$ cat src/rtl/pixel_readout_pkg.sv
// rtl/pixel_readout_pkg.sv - shared types and constants for the pixel readout path
package pixel_readout_pkg;

    typedef enum logic [1:0] {
        IDLE,
        RUN,
        DRAIN
    } state_t;

    localparam int FIFO_DEPTH = 2;

endpackage

$ cat src/rtl/pixel_skid_fifo.sv
// rtl/pixel_skid_fifo.sv - two-entry pixel buffer carrying a last flag per entry
module pixel_skid_fifo
    import pixel_readout_pkg::*;
#(
    parameter int N = 32
) (
    input  logic         clk,
    input  logic         rst,
    input  logic         push,
    input  logic [N-1:0] push_data,
    input  logic         push_last,
    input  logic         pop,
    output logic [N-1:0] head_data,
    output logic         head_last,
    output logic         empty,
    output logic [1:0]   count
);

    logic [N-1:0] data [FIFO_DEPTH];
    logic [1:0]   last;
    logic         wptr;
    logic         rptr;
    logic         do_push;
    logic         do_pop;

    assign do_push   = push && (count != 2'(FIFO_DEPTH));
    assign do_pop    = pop && (count != 2'd0);
    assign empty     = (count == 2'd0);
    assign head_data = data[rptr];
    assign head_last = last[rptr];

    always_ff @(posedge clk) begin
        if (rst) begin
            data[0] <= '0;
            data[1] <= '0;
            last    <= '0;
            wptr    <= 1'b0;
            rptr    <= 1'b0;
            count   <= 2'd0;
        end else begin
            if (do_push) begin
                data[wptr] <= push_data;
                last[wptr] <= push_last;
                wptr       <= ~wptr;
            end
            if (do_pop) begin
                rptr <= ~rptr;
            end
            count <= count + {1'b0, do_push} - {1'b0, do_pop};
        end
    end

endmodule

$ cat src/rtl/pixel_readout.sv
// rtl/pixel_readout.sv - streams a run of pixel-memory words onto a valid/ready output
module pixel_readout
    import pixel_readout_pkg::*;
#(
    parameter int N      = 32,
    parameter int AW     = 16,
    parameter int STRIDE = 1
) (
    input  logic          clk,
    input  logic          rst,
    input  logic          start,
    input  logic [AW-1:0] base_addr,
    input  logic [AW-1:0] pix_count,
    output logic          mem_rd,
    output logic [AW-1:0] mem_addr,
    input  logic [N-1:0]  mem_rdata,
    output logic [N-1:0]  pix_data,
    output logic          pix_valid,
    input  logic          pix_ready,
    output logic          pix_last,
    output logic          busy,
    output logic          done
);

    state_t        state;
    state_t        state_nx;
    logic [AW-1:0] addr;
    logic [AW-1:0] rd_left;
    logic [AW-1:0] acc_cnt;
    logic [AW-1:0] total;
    logic          inflight;
    logic          inflight_last;
    logic [1:0]    fifo_count;
    logic          fifo_empty;
    logic          head_last;
    logic          pop;
    logic [2:0]    occ;
    logic          can_issue;
    logic          last_issue;
    logic          final_pop;
    logic          accept;

    assign accept     = (state == IDLE) && start;
    assign pop        = !fifo_empty && pix_ready;
    // A pop this cycle frees a slot in time for a read issued now.
    assign occ        = {1'b0, fifo_count} + {2'b0, inflight} - {2'b0, pop};
    assign can_issue  = (occ < 3'(FIFO_DEPTH));
    assign last_issue = mem_rd && (rd_left == AW'(1));
    assign final_pop  = (state == DRAIN) && pop && (acc_cnt == total - AW'(1));

    assign mem_addr  = addr;
    assign pix_valid = !fifo_empty;
    assign pix_last  = !fifo_empty && head_last;

    always_ff @(posedge clk) begin
        if (rst) begin
            state <= IDLE;
        end else begin
            state <= state_nx;
        end
    end

    always_comb begin
        state_nx = state;
        busy     = 1'b0;
        mem_rd   = 1'b0;
        case (state)
            IDLE: begin
                if (start && (pix_count != '0)) begin
                    state_nx = RUN;
                end
            end
            RUN: begin
                busy   = 1'b1;
                mem_rd = can_issue;
                if (can_issue && (rd_left == AW'(1))) begin
                    state_nx = DRAIN;
                end
            end
            DRAIN: begin
                busy = 1'b1;
                if (final_pop) begin
                    state_nx = IDLE;
                end
            end
            default: state_nx = IDLE;
        endcase
    end

    always_ff @(posedge clk) begin
        if (rst) begin
            addr          <= '0;
            rd_left       <= '0;
            acc_cnt       <= '0;
            total         <= '0;
            inflight      <= 1'b0;
            inflight_last <= 1'b0;
            done          <= 1'b0;
        end else begin
            done          <= (accept && (pix_count == '0)) || final_pop;
            inflight      <= mem_rd;
            inflight_last <= last_issue;
            if (accept) begin
                addr    <= base_addr;
                rd_left <= pix_count;
                total   <= pix_count;
                acc_cnt <= '0;
            end else begin
                if (mem_rd) begin
                    rd_left <= rd_left - AW'(1);
                    // Keep the final read address on the bus once the run is issued.
                    if (!last_issue) begin
                        addr <= addr + AW'(STRIDE);
                    end
                end
                if (pop) begin
                    acc_cnt <= acc_cnt + AW'(1);
                end
            end
        end
    end

    pixel_skid_fifo #(.N(N)) u_fifo (
        .clk       (clk),
        .rst       (rst),
        .push      (inflight),
        .push_data (mem_rdata),
        .push_last (inflight_last),
        .pop       (pop),
        .head_data (pix_data),
        .head_last (head_last),
        .empty     (fifo_empty),
        .count     (fifo_count)
    );

endmodule

$ cat config.mk
export PLATFORM = asap7
export DESIGN_NAME = pixel_readout
export DESIGN_NICKNAME = d
export VERILOG_FILES = /design/src/rtl/pixel_readout_pkg.sv /design/src/rtl/pixel_skid_fifo.sv /design/src/rtl/pixel_readout.sv
export SDC_FILE = /design/constraint.sdc
export NUM_CORES = 1
export LEC_CHECK = 0
export BUFFER_PORTS_ARGS = -buffer_cell BUFx2_ASAP7_75t_R
export CAP_MARGIN = 40
export CORE_MARGIN = 1
export CORE_UTILIZATION = 30
export CORNER = BC
export CTS_CLUSTER_DIAMETER = 10
export DETAILED_ROUTE_END_ITERATION = 16
export SYNTH_ARGS = -nofsm -noshare
export SYNTH_HDL_FRONTEND = slang
export SYNTH_HIERARCHICAL = 1
export SYNTH_MINIMUM_KEEP_SIZE = 0
export SYNTH_SLANG_ARGS = --single-unit
$ cat constraint.sdc
# times in ps, capacitances in fF
create_clock -name clk -period 250 [get_ports clk]
set_input_delay 50 -clock clk [delete_from_list [all_inputs] [get_ports clk]]
set_output_delay 50 -clock clk [all_outputs]
set_load 2 [all_outputs]
==> key figures, run 1 <==
Global routing
  • Number of global-route vias before repair: about 7000
  • Largest net degree at the start of global routing: between 60 and 70
  • Total global routing overflow: 0
  • Global-route wire length before repair: roughly 3.5 mm
  • Total GRT Usage: 0.0658

Drt
  • Routed length per placed instance: approximately 2.1 um
  • DRC violation count after routing: 0
  • Final wirelength: roughly 2.3 mm
  • Via Count: between 7000 and 8000
  • DR iter-0 viols: roughly 190
  • Final antenna-violating net count: 0
  • Average vias per placed instance: roughly 7
  • Number of detailed-route iterations in the first pass: 4

Finish
  • Post-layout nets: approximately 1000
  • Non-filler instance count after layout: 1113
  • Proportion of layout cells with a drive suffix above 1: 0.406
  • Commonest non-fill, non-tap cells in the layout: 137 x DFFHQNx1, 133 x BUFx2, 107 x INVx1, 73 x AO32x1
  • Antenna cell count: 0
  • Most frequent standard cell in the layout excluding fill and tap cells: DFFHQNx1
  • Area growth from synthesis to layout: 21.7%

STA
  • Actual transition at the worst max-transition pin: between 80 and 90 ps
  • TNS Setup: -20.8 ps
  • # setup viols final: 1
  • Number of pins with negative max-slew slack in the final report: 0
  • Maximum frequency from static timing analysis: 3.69 GHz
  • Min cycle time layout: roughly 270 ps
  • Worst relative slew slack: 0.730
  • Final period utilization: 1.08
  • Setup repair after global routing missed its margin: yes
  • Worst-case setup margin in the final layout: -20.8 ps
  • Clock tree skew after final layout: between 4 and 5 ps
  • Hold Fails Final Rpt: 0
  • Post-route worst hold slack: between 3 and 4 ps

Synth
  • Main synth FF type: DFFHQNx1
  • Netlist Area Pre-Place: between 100 and 150 um^2
  • Average cell area after synthesis: ~0.13 um^2
  • Synth async-reset ratio: 0
  • Gate count of the mapped netlist: between 800 and 900
  • Post-synth net total: ~870
  • Number of synthesized register bits: 140
  • Sequential fraction of the synthesis area: 0.399
  • Count of synthesis-stage warnings from yosys: 33
  • Number of unique standard cell types used by synthesis: 36

Power and ir drop
  • Proportion of total power due to net switching: 0.268
  • Portion of total power attributed to the clock network: 0.410
  • Leakage power: about 84 nW
  • Pwr dens: between 15000 and 20000 nW/um^2
  • Cell internal power dissipation: between 1.5 and 2 mW
  • Net Sw Power: ~620 uW
  • VDD IR-drop max: approximately 7.5 mV
  • Power share of the combinational group: 0.185
  • Seq pwr share: 0.405

Floorplan
  • Die ar.: between 400 and 500 um^2
  • Die width: 20.5 um
  • Initial cell density of the core: 0.303
  • Die Y: a little over 20 um
  • Number of top-level pins: 121
  • Placeable core region: between 300 and 400 um^2
  • Number of rows in the core area: a little under 70

Worst setup path
  • Worst Path Max Fanout: 3
  • RR Startpoint: u_fifo/count[1]
  • Worst setup path class: flop to primary output
  • End of the worst register-to-register path: acc_cnt[15]
  • Arrival time reported for the critical path endpoint: approximately 220 ps
  • Flop-to-flop setup slack: ~4.7 ps
  • Endpoint kind of the worst setup timing path: primary output
  • Data required time of the worst path: roughly 200 ps
  • Sort of element at the start of the critical path: flop
  • Reg2Reg Depth: 7

CTS
  • Clock buffers created by TritonCTS: 17
  • CTS Sinks: 140
  • Htree depth: 4
  • Clock slew seen by the registers of the worst setup and hold paths: 13 ps
  • Largest buffer count on any clock path: 2
  • Cell at the root of the clock tree: BUFx4
  • CTS tree: done
  • Worst-Skew Late Latency: 63 ps

Hold path
  • Startpoint of the tightest hold check path: mem_rdata[0]
  • Number of stages on the worst hold path: 2
  • Path category of the worst min-delay check: input pin to flop
  • Capture endpoint of the worst hold path: u_fifo/data[0][0]

Place
  • Final RePlAce weighted congestion: around 0.54
  • Number of port buffers: 120
  • Post-placement cell count: ~1100
  • Half-perimeter wire length after placement: ~1.6 mm

Run status
  • Status: finished, violations left
  • Violations in the final reports: negative setup slack

Run
  • Maximum capacitance violations: 0
[kinds of logic (layout without fill, tap and decap cells)]
| logic type | after synthesis | in the layout | synth area share |
|---|---|---|---|
| compound gates | 240 | 241 | 0.259 |
| simple gates | 234 | 234 | 0.212 |
| buf+inv | 160 | 335 | 0.0884 |
| flops | 140 | 140 | 0.399 |
| xor+xnor | 27 | 27 | 0.0423 |
[sequential cells by signal, indices dropped and copies added (netlist names), 2 cells and up, named ones only]
register	count
mem_addr	16
u_fifo/data	64
rd_left	16
acc_cnt	16
u_fifo/count	2
total	16
u_fifo/last	2
state	2
[Yosys cell counts, types with 2 or more instances]
cell type	n	area (um^2)
DFFHQNx1	140	40.8
INVx1	109	4.77
AO32x1	74	8.63
NAND2x1	73	6.39
OA21x2	68	6.94
BUFx2	38	2.77
AO21x1	35	3.06
AND3x1	32	2.80
AND2x2	28	2.45
OR3x1	24	2.10
AOI21x1	22	2.57
NOR2x1	20	1.75
OA211x2	16	1.87
OR2x2	15	1.31
XOR2x2	15	2.41
OAI21x1	12	1.40
OR4x1	12	1.22
XNOR2x2	12	1.92
AND4x1	9	0.919
AND5x1	7	0.816
BUFx6f	6	0.875
OR5x1	6	0.700
NAND3x1	5	0.802
AOI211x1	3	0.525
AOI22x1	3	0.437
BUFx3	3	0.262
AO22x1	2	0.262
AOI221x1	2	0.408
BUFx4f	2	0.233
NOR2x2	2	0.292
[layout make-up]
| class | instances | area, um^2 |
|---|---|---|
| repair buffers | 192 | 16.2 |
| well taps | 136 | 3.97 |
| fillers | 1629 | 213 |
| flip-flops and latches | 140 | 40.9 |
| clock buffers | 22 | 4.83 |
| multi-input cells | 502 | 53.0 |
| clock inverters | 10 | 0.875 |
| inverters | 111 | 4.94 |
[power by group through the flow]
stage          Sequential [mW]  Combinational (mW)  Clock [mW]
6_report                 0.938               0.428       0.949
2_1_floorplan            0.961               0.316           0
3_5_place_dp             0.963               0.411           0
4_1_cts                  0.937               0.418       0.960
5_1_grt                  0.940               0.449       0.988
3_3_place_gp             0.964               0.410           0
[critical path, stage by stage, from the launching register on]
cell      delay (ps)
DFFHQNx2          46
AND2x4            18
BUFx6f            12
OR5x1             25
OA21x2            16
NAND3x1           16
INVx2              9
BUFx3             15
[worst max path at each step]
stage                                from           to  slack [ps]  cells past startpoint
final                     u_fifo/count[1]       mem_rd         -21                      7
after detailed placement        pix_ready  acc_cnt[15]         -13                      8
after global placement          pix_ready  acc_cnt[15]         -12                      8
after floorplan           u_fifo/count[1]  acc_cnt[15]         -14                      7
after CTS                 u_fifo/count[1]       mem_rd         -23                      7
after global routing      u_fifo/count[1]       mem_rd         -30                      7
[metrics by stage]
stage	setup WS [ps]	power (mW)	util	area [um^2]
3_3_place_gp	-11.9	1.37	0.342	115
4_1_cts	-23.0	2.32	0.361	122
5_1_grt	-29.5	2.38	0.369	125
3_5_place_dp	-12.8	1.37	0.342	115
2_1_floorplan	-13.8	1.28	-	103
6_report	-20.8	2.31	0.369	125
[routing by layer]
layer | up-vias | track usage | routed length (um)
M6 | 0 | 0 | 0
M7 | - | 0 | 0
M2 | 4218 | 0.165 | 1040
M1 | 3145 | - | -
M4 | 41 | 0.0242 | 216
M3 | 381 | 0.120 | 1030
M5 | 0 | 0.0135 | 42
[timing repair]
item,4_1_cts,5_1_grt
pin swaps,4,4
cloned,0,5
setup buffers,7,5
endpoints found under the setup margin,28,41
hold buffers,0,14
resized for setup,10,16
endpoints found under the hold margin,0,22
No activity file was read; power rests on OpenSTA's default activity.
==> run 2, diff against run 1 <==
--- a/config.mk
+++ b/config.mk
@@ -12,6 +12,7 @@
 export CORNER = BC
 export CTS_CLUSTER_DIAMETER = 10
 export DETAILED_ROUTE_END_ITERATION = 16
+export RECOVER_POWER = 50
 export SYNTH_ARGS = -nofsm -noshare
 export SYNTH_HDL_FRONTEND = slang
 export SYNTH_HIERARCHICAL = 1
==> constraint.sdc (replaced) <==
# times in ps, capacitances in fF
create_clock -name clk -period 290 [get_ports clk]
set_input_delay 58 -clock clk [delete_from_list [all_inputs] [get_ports clk]]
set_output_delay 58 -clock clk [all_outputs]
set_load 2 [all_outputs]
==> run 2 against run 1 <==
The flow now finishes without violations. Register-to-register slack better by 19 ps. Clock skew up 1.2 ps. Clock-buffer cell count up 2. Total power down 13%. Flip-flop and latch count unchanged. Setup slack better by 35 ps. Die area unchanged. Combinational power down 21%. Sequential share of layout area up 1.2 points. Final cell count down 3.5%. Global-route usage down 0.16 points.
==> key figures, run 2 (synthesis results as in run 1) <==
Run status
  • Status: finished, final reports clean (was finished, violations left)

STA
  • Worst relative slew slack: 0.519 (was 0.730)
  • Setup repair after global routing missed its margin: no (was yes)
  • Min cycle time layout: 276 ps
  • Final period utilization: 0.950
  • Maximum frequency from static timing analysis: between 3 and 4 GHz
  • Post-route worst hold slack: 9.84 ps (was 3.43 ps)
  • Clock tree skew after final layout: 5.39 ps (was 4.18 ps)
  • Actual transition at the worst max-transition pin: 154 ps (was 86.4 ps)
  • Hold Fails Final Rpt: 0 (unchanged)
  • TNS Setup: 0 ps (was -20.8 ps)
  • # setup viols final: 0 (was 1)
  • Number of pins with negative max-slew slack in the final report: 0 (unchanged)

CTS
  • Clock slew seen by the registers of the worst setup and hold paths: 12 ps (was 13 ps)
  • CTS Sinks: 140 (unchanged)
  • Largest buffer count on any clock path: 2 (unchanged)
  • CTS tree: done (unchanged)
  • Clock buffers created by TritonCTS: 17 (unchanged)
  • Worst-Skew Late Latency: 64 ps (was 63 ps)
  • Htree depth: 4 (unchanged)
  • Cell at the root of the clock tree: BUFx4 (unchanged)

Hold path
  • Capture endpoint of the worst hold path: u_fifo/data[0][15] (was u_fifo/data[0][0])
  • Number of stages on the worst hold path: 2 (unchanged)
  • Path category of the worst min-delay check: input pin to flop (unchanged)
  • Startpoint of the tightest hold check path: mem_rdata[15] (was mem_rdata[0])

Global routing
  • Total global routing overflow: 0 (unchanged)
  • Global-route M3 utilization: 0.118 (was 0.120)
  • Global-route wire length before repair: 3.43 mm (was 3.53 mm)
  • Total GRT Usage: 0.0642 (was 0.0658)
  • M2 global-route usage: 0.156 (was 0.165)
  • Busiest grt layer: M2 (unchanged)
  • Number of global-route vias before repair: 6760 (was 6976)
  • Largest net degree at the start of global routing: 34 (was 65)
  • M4 usage: 0.0256 (was 0.0242)

Drt
  • Final wirelength: 2.23 mm (was 2.32 mm)
  • DRC violation count after routing: 0 (unchanged)
  • Via Count: 7517 (was 7785)
  • Routed length per placed instance: 2.08 um (was 2.09 um)
  • M3 Wirelength: 998 um (was 1.03 mm)
  • Number of detailed-route iterations in the first pass: 3 (was 4)
  • M4 routed WL: 212 um (was 216 um)
  • M2 layer wirelength in the final routing: 970 um (was 1.04 mm)
  • DR iter-0 viols: 124 (was 191)
  • Average vias per placed instance: 7.00 (was 6.99)
  • Final antenna-violating net count: 0 (unchanged)

Power and ir drop
  • Pwr dens: 16700 nW/um^2 (was 18600 nW/um^2)
  • VDD IR-drop max: 4.81 mV (was 7.51 mV)
  • Leakage power: 77.9 nW (was 84.2 nW)
  • Net Sw Power: 527 uW (was 621 uW)
  • Power share of the combinational group: 0.168 (was 0.185)
  • Portion of total power attributed to the clock network: 0.430 (was 0.410)
  • Seq pwr share: 0.402 (was 0.405)
  • Cell internal power dissipation: 1.49 mW (was 1.69 mW)
  • Proportion of total power due to net switching: 0.262 (was 0.268)

Finish
  • Post-route core utilization: 0.355 (was 0.369)
  • Commonest non-fill, non-tap cells in the layout: 139 x DFFHQNx1, 131 x BUFx2, 107 x INVx1, 74 x AO32x1, 73 x NAND2x1 (was 137 x DFFHQNx1, 133 x BUFx2, 107 x INVx1, 73 x AO32x1)
  • Proportion of layout cells with a drive suffix above 1: 0.371 (was 0.406)
  • Largest register FFs: 64 (unchanged)
  • Area growth from synthesis to layout: 17.3% (was 21.7%)
  • Antenna cell count: 0 (unchanged)
  • Non-filler instance count after layout: 1074 (was 1113)
  • Register ranked first by flip-flop count: u_fifo/data (unchanged)
  • Most frequent standard cell in the layout excluding fill and tap cells: DFFHQNx1 (unchanged)
  • Area of all placed cells without fillers: 120 um^2 (was 125 um^2)
  • Post-layout nets: 993 (was 1032)

Worst setup path
  • Sort of element at the start of the critical path: flop (unchanged)
  • Reg2Reg Depth: 11 (was 7)
  • Arrival time reported for the critical path endpoint: 218 ps (was 221 ps)
  • Flop-to-flop setup slack: 24 ps (was 5 ps)
  • Worst Path Max Fanout: 7 (was 3)
  • Endpoint kind of the worst setup timing path: primary output (unchanged)
  • End of the worst register-to-register path: mem_addr[5] (was acc_cnt[15])
  • RR Startpoint: u_fifo/count[0] (was u_fifo/count[1])
  • Data required time of the worst path: 232 ps (was 200 ps)
  • Worst setup path class: flop to primary output (unchanged)

Place
  • Area after detailed placement: 114 um^2 (was 115 um^2)
  • Final RePlAce weighted congestion: 0.540 (was 0.539)
  • Post-placement cell count: 1035 (was 1052)
  • Number of port buffers: 120 (unchanged)
  • Half-perimeter wire length after placement: 1.60 mm (was 1.59 mm)

Floorplan
  • Placeable core region: 338 um^2 (unchanged)
  • Die width: 20.5 um (unchanged)
  • Die Y: 20.5 um (unchanged)
  • Number of rows in the core area: 68 (unchanged)
  • Initial cell density of the core: 0.303 (unchanged)
  • Die ar.: 419 um^2 (unchanged)
  • Number of top-level pins: 121 (unchanged)

Run
  • Maximum capacitance violations: 0 (unchanged)
## run 2: cell types whose count changed in the layout (fill, tap and decap cells not counted), moves of 4 or more
| cell | previous run | this run |
|---|---|---|
| BUFx3 | 43 | 22 |
| NAND2x1 | 69 | 73 |
| NAND2x2 | 4 | 0 |
| BUFx6f | 11 | 2 |
| INVx5 | 5 | 1 |
## run 2: routing by layer
metal	share of wire	up-vias
M1	-	3065
M2	0.43	4042
M3	0.45	364
M4	0.095	46
M5	0.022	0
M6	0	0
M7	0	-
## run 2: worst max path at each step
| stage | start | to | slack (ps) | cells past startpoint |
|---|---|---|---|---|
| 2_1_floorplan | u_fifo/count[1] | acc_cnt[15] | 6 | 7 |
| 3_3_place_gp | pix_ready | acc_cnt[15] | 16 | 8 |
| 3_5_place_dp | pix_ready | acc_cnt[15] | 15 | 8 |
| 4_1_cts | u_fifo/count[0] | mem_rd | 5 | 7 |
| 5_1_grt | u_fifo/count[0] | mem_rd | 4 | 7 |
| 6_report | u_fifo/count[0] | mem_rd | 14 | 7 |
## run 2: through the flow
step | setup WS (ps) | power [mW]
global placement | 16.0 | 1.17
global route | 3.61 | 2.06
CTS | 4.76 | 2.03
floorplan | 6.22 | 1.10
finish | 14.4 | 2.01
detailed placement | 15.0 | 1.17
## run 2: critical path, stage by stage, from the launching register on
cell and delay, ps:
DFFHQNx1 40, AND2x2 25, INVx2 11, AO21x1 17, AO21x2 21, NAND3x1 15, INVx2 8, BUFx2 16
## run 2: layout make-up
| type | count | area (um^2) |
|---|---|---|
| inverter | 111 | 4.94 |
| multi-input combinational | 501 | 52.4 |
| fill | 1631 | 218 |
| sequential | 140 | 40.8 |
| tap | 136 | 3.97 |
| clock inverter | 8 | 0.948 |
| clock buffer | 24 | 5.34 |
| timing repair buffer | 154 | 11.7 |
## run 2: power groups by stage
stage	combinational, mW	sequential (mW)	clock (mW)
2_1_floorplan	0.271	0.828	0
3_3_place_gp	0.336	0.833	0
3_5_place_dp	0.336	0.832	0
4_1_cts	0.341	0.810	0.877
5_1_grt	0.355	0.812	0.896
6_report	0.338	0.810	0.865
## run 2: timing repair
action	in CTS	in global routing
endpoints found under the setup margin	1	1
setup buffers	4	3
pin swaps	1	1
hold buffers	0	0
resized for setup	2	2
==> run 3, diff against run 2 <==
--- a/config.mk
+++ b/config.mk
@@ -12,6 +12,7 @@
 export CORNER = BC
 export CTS_CLUSTER_DIAMETER = 10
 export DETAILED_ROUTE_END_ITERATION = 16
+export PLACE_DENSITY_LB_ADDON = 0.05
 export RECOVER_POWER = 50
 export SYNTH_ARGS = -nofsm -noshare
 export SYNTH_HDL_FRONTEND = slang
==> run 3 against run 2 <==
Die area is the same. Critical path type unchanged. First-iteration DRC count rose by 18%. Via count rose by 2.7%. Routed wire length up 9.4%. Largest cell class unchanged. Register-to-register slack hardly changed. Clock skew decreased by 0.68 ps. Hold slack better by 0.13 ps. Clock-buffer cell count up 1. Total power up 1.4%. Design area grew 0.85%. Sequential power is essentially flat. Highest routed layer unchanged.
==> key figures, run 3 (synthesis results as in run 1) <==
Worst setup path
  • Worst Path Max Fanout: 5 (was 7)
  • Dominant cell type by count on the critical path: BUFx3 (was INVx2)
  • Arrival time reported for the critical path endpoint: 225 ps (was 218 ps)
  • Data required time of the worst path: 232 ps (about the same)
  • RR Startpoint: u_fifo/count[1] (was u_fifo/count[0])
  • Peak per-stage delay on the critical path: 42 ps (was 40 ps)
  • Worst setup path class: flop to primary output (unchanged)
  • Sort of element at the start of the critical path: flop (unchanged)
  • Series of cell instances along the critical path: BUFx3 > INVx4 > OR5x1 > OA21x2 > NAND3x1 > INVx2 > BUFx3 (was AND2x2 > INVx2 > AO21x1 > AO21x2 > NAND3x1 > INVx2 > BUFx2)
  • Worst setup path startpoint: u_fifo/count[1] (was u_fifo/count[0])
  • Max stage delay cell, worst path: DFFHQNx1 (unchanged)
  • Endpoint kind of the worst setup timing path: primary output (unchanged)

STA
  • Maximum frequency from static timing analysis: 3.53 GHz (was 3.63 GHz)
  • # setup viols final: 0 (unchanged)
  • Worst relative slew slack: 0.606 (was 0.519)
  • Setup repair after global routing missed its margin: yes (was no)
  • Number of pins with negative max-slew slack in the final report: 0 (unchanged)
  • Actual transition at the worst max-transition pin: 126 ps (was 154 ps)
  • Min cycle time layout: 283 ps (was 276 ps)
  • Hold Fails Final Rpt: 0 (unchanged)
  • Final period utilization: 0.977 (was 0.950)
  • Clock tree skew after final layout: 4.71 ps (was 5.39 ps)

CTS
  • Htree depth: 4 (unchanged)
  • CTS tree: done (unchanged)
  • Clock slew seen by the registers of the worst setup and hold paths: 13 ps (was 12 ps)
  • Worst-Skew Late Latency: 64 ps (about the same)
  • Largest buffer count on any clock path: 2 (unchanged)
  • CTS Sinks: 140 (unchanged)
  • Clock buffers created by TritonCTS: 17 (unchanged)
  • Cell at the root of the clock tree: BUFx4 (unchanged)

Drt
  • M3 Wirelength: 1.18 mm (was 998 um)
  • Final wirelength: 2.44 mm (was 2.23 mm)
  • Average vias per placed instance: 7.16 (was 7.00)
  • DRC violation count after routing: 0 (unchanged)
  • Number of detailed-route iterations in the first pass: 3 (unchanged)
  • M4 routed WL: 184 um (was 212 um)
  • Final antenna-violating net count: 0 (unchanged)
  • Top routing layer used: M5 (unchanged)
  • Via Count: 7723 (was 7517)
  • M2 layer wirelength in the final routing: 1.01 mm (was 970 um)
  • DR iter-0 viols: 146 (was 124)
  • Routed length per placed instance: 2.26 um (was 2.08 um)

Power and ir drop
  • Net Sw Power: 534 uW (was 527 uW)
  • Cell internal power dissipation: 1.51 mW (was 1.49 mW)
  • Power share of the combinational group: 0.169 (was 0.168)
  • Pwr dens: 16800 nW/um^2 (was 16700 nW/um^2)
  • Portion of total power attributed to the clock network: 0.434 (was 0.430)
  • Leakage power: 79.6 nW (was 77.9 nW)
  • VDD IR-drop max: 5.73 mV (was 4.81 mV)
  • Proportion of total power due to net switching: 0.262 (about the same)
  • Seq pwr share: 0.397 (was 0.402)

Global routing
  • Total GRT Usage: 0.0710 (was 0.0642)
  • Largest net degree at the start of global routing: 42 (was 34)
  • Global-route wire length before repair: 3.73 mm (was 3.43 mm)
  • Total global routing overflow: 0 (unchanged)
  • Number of global-route vias before repair: 7361 (was 6760)

Floorplan
  • Number of top-level pins: 121 (unchanged)
  • Placeable core region: 338 um^2 (unchanged)
  • Die width: 20.5 um (unchanged)
  • Number of rows in the core area: 68 (unchanged)
  • Die ar.: 419 um^2 (unchanged)
  • Initial cell density of the core: 0.303 (unchanged)
  • Die Y: 20.5 um (unchanged)

Finish
  • Number of filler instances in the final layout: 1654 (was 1631)
  • Area of all placed cells without fillers: 121 um^2 (was 120 um^2)
  • Most frequent standard cell in the layout excluding fill and tap cells: DFFHQNx1 (unchanged)
  • Post-route core utilization: 0.358 (was 0.355)
  • Proportion of layout cells with a drive suffix above 1: 0.376 (was 0.371)
  • Largest register FFs: 64 (unchanged)
  • Register Area: 40.8 um^2 (unchanged)
  • Register ranked first by flip-flop count: u_fifo/data (unchanged)
  • Post-layout nets: 998 (was 993)
  • Area growth from synthesis to layout: 18.3% (was 17.3%)
  • Commonest non-fill, non-tap cells in the layout: 139 x DFFHQNx1, 125 x BUFx2, 108 x INVx1, 74 x AO32x1, 73 x NAND2x1 (was 139 x DFFHQNx1, 131 x BUFx2, 107 x INVx1, 74 x AO32x1, 73 x NAND2x1)
  • Antenna cell count: 0 (unchanged)
  • Combined area of the multi-input logic cells: 52.6 um^2 (was 52.4 um^2)

Hold path
  • Startpoint of the tightest hold check path: mem_rdata[18] (was mem_rdata[15])
  • Path category of the worst min-delay check: input pin to flop (unchanged)

Run status
  • Status: finished, final reports clean (unchanged)

Run
  • Maximum capacitance violations: 0 (unchanged)

Place
  • Area after detailed placement: 113 um^2 (was 114 um^2)
  • Number of port buffers: 120 (unchanged)
  • Final RePlAce weighted congestion: 0.515 (was 0.540)
  • Half-perimeter wire length after placement: 1.71 mm (was 1.60 mm)
-- run 3: cell types whose count changed in the layout (fill, tap and decap cells not counted), moves of 2 or more --
cell    before  now
BUFx2      131  125
NOR2x2       0    2
BUFx3       22   30
BUFx6f       2    5
NOR2x1      22   20
-- run 3: through the flow --
stage	hold slack [ps]	total power [mW]	std cells	TNS, ps	worst slack (ps)
global placement	43.1	1.17	1031	0	10.2
detailed placement	43.6	1.17	1031	0	9.77
global route	5.66	2.10	1079	-3.04	-3.04
floorplan	40.2	1.10	801	0	6.22
CTS	7.19	2.06	1070	0	0.727
finish	9.97	2.04	1079	0	6.59
-- run 3: critical path: cells and delay by family, from the launching register on --
family	cells	cell delay (ps)
buffers and inverters	4	54
AND/OR/NAND/NOR	2	48
flip-flops	1	42
AO/OA/AOI/OAI	1	17
-- run 3: per-layer routing --
layer	vias up	global-route usage
M1	3075	-
M2	4246	0.164
M3	336	0.142
M4	66	0.0231
M5	0	0.0173
M6	0	0
M7	-	0
-- run 3: path summary, 6_finish.rpt --
path | cells past startpoint | slack, ps | end
worst max-delay path | 7 | 7 | mem_rd
worst min-delay path | 2 | 10 | u_fifo/data[0][18]
worst max register to register | 12 | 22 | mem_addr[5]
worst min register to register | 2 | 44 | u_fifo/data[1][17]
-- run 3: timing repair --
action                     in CTS  in global routing
setup buffers                   6                  9
pin swaps                       2                  2
gates cloned                    1                  0
hold buffers                    0                  0
setup endpoints to repair       1                 20
gates resized for setup         6                  0
-- run 3: layout make-up --
cell class,instances,area share
Inverter,111,0.0409
Tap cell,136,0.0327
Sequential cell,140,0.337
Clock buffer,25,0.0456
Timing Repair Buffer,158,0.102
Timing Repair inverter,1,0.000361
Multi-Input combinational cell,501,0.434
Clock inverter,7,0.00746
-- run 3: power by group through the flow --
stage          Clock [mW]  Sequential [mW]  Combinational (mW)
5_1_grt             0.924            0.812               0.362
3_3_place_gp            0            0.834               0.337
4_1_cts             0.900            0.811               0.345
2_1_floorplan           0            0.828               0.271
3_5_place_dp            0            0.834               0.339
6_report            0.885            0.811               0.345
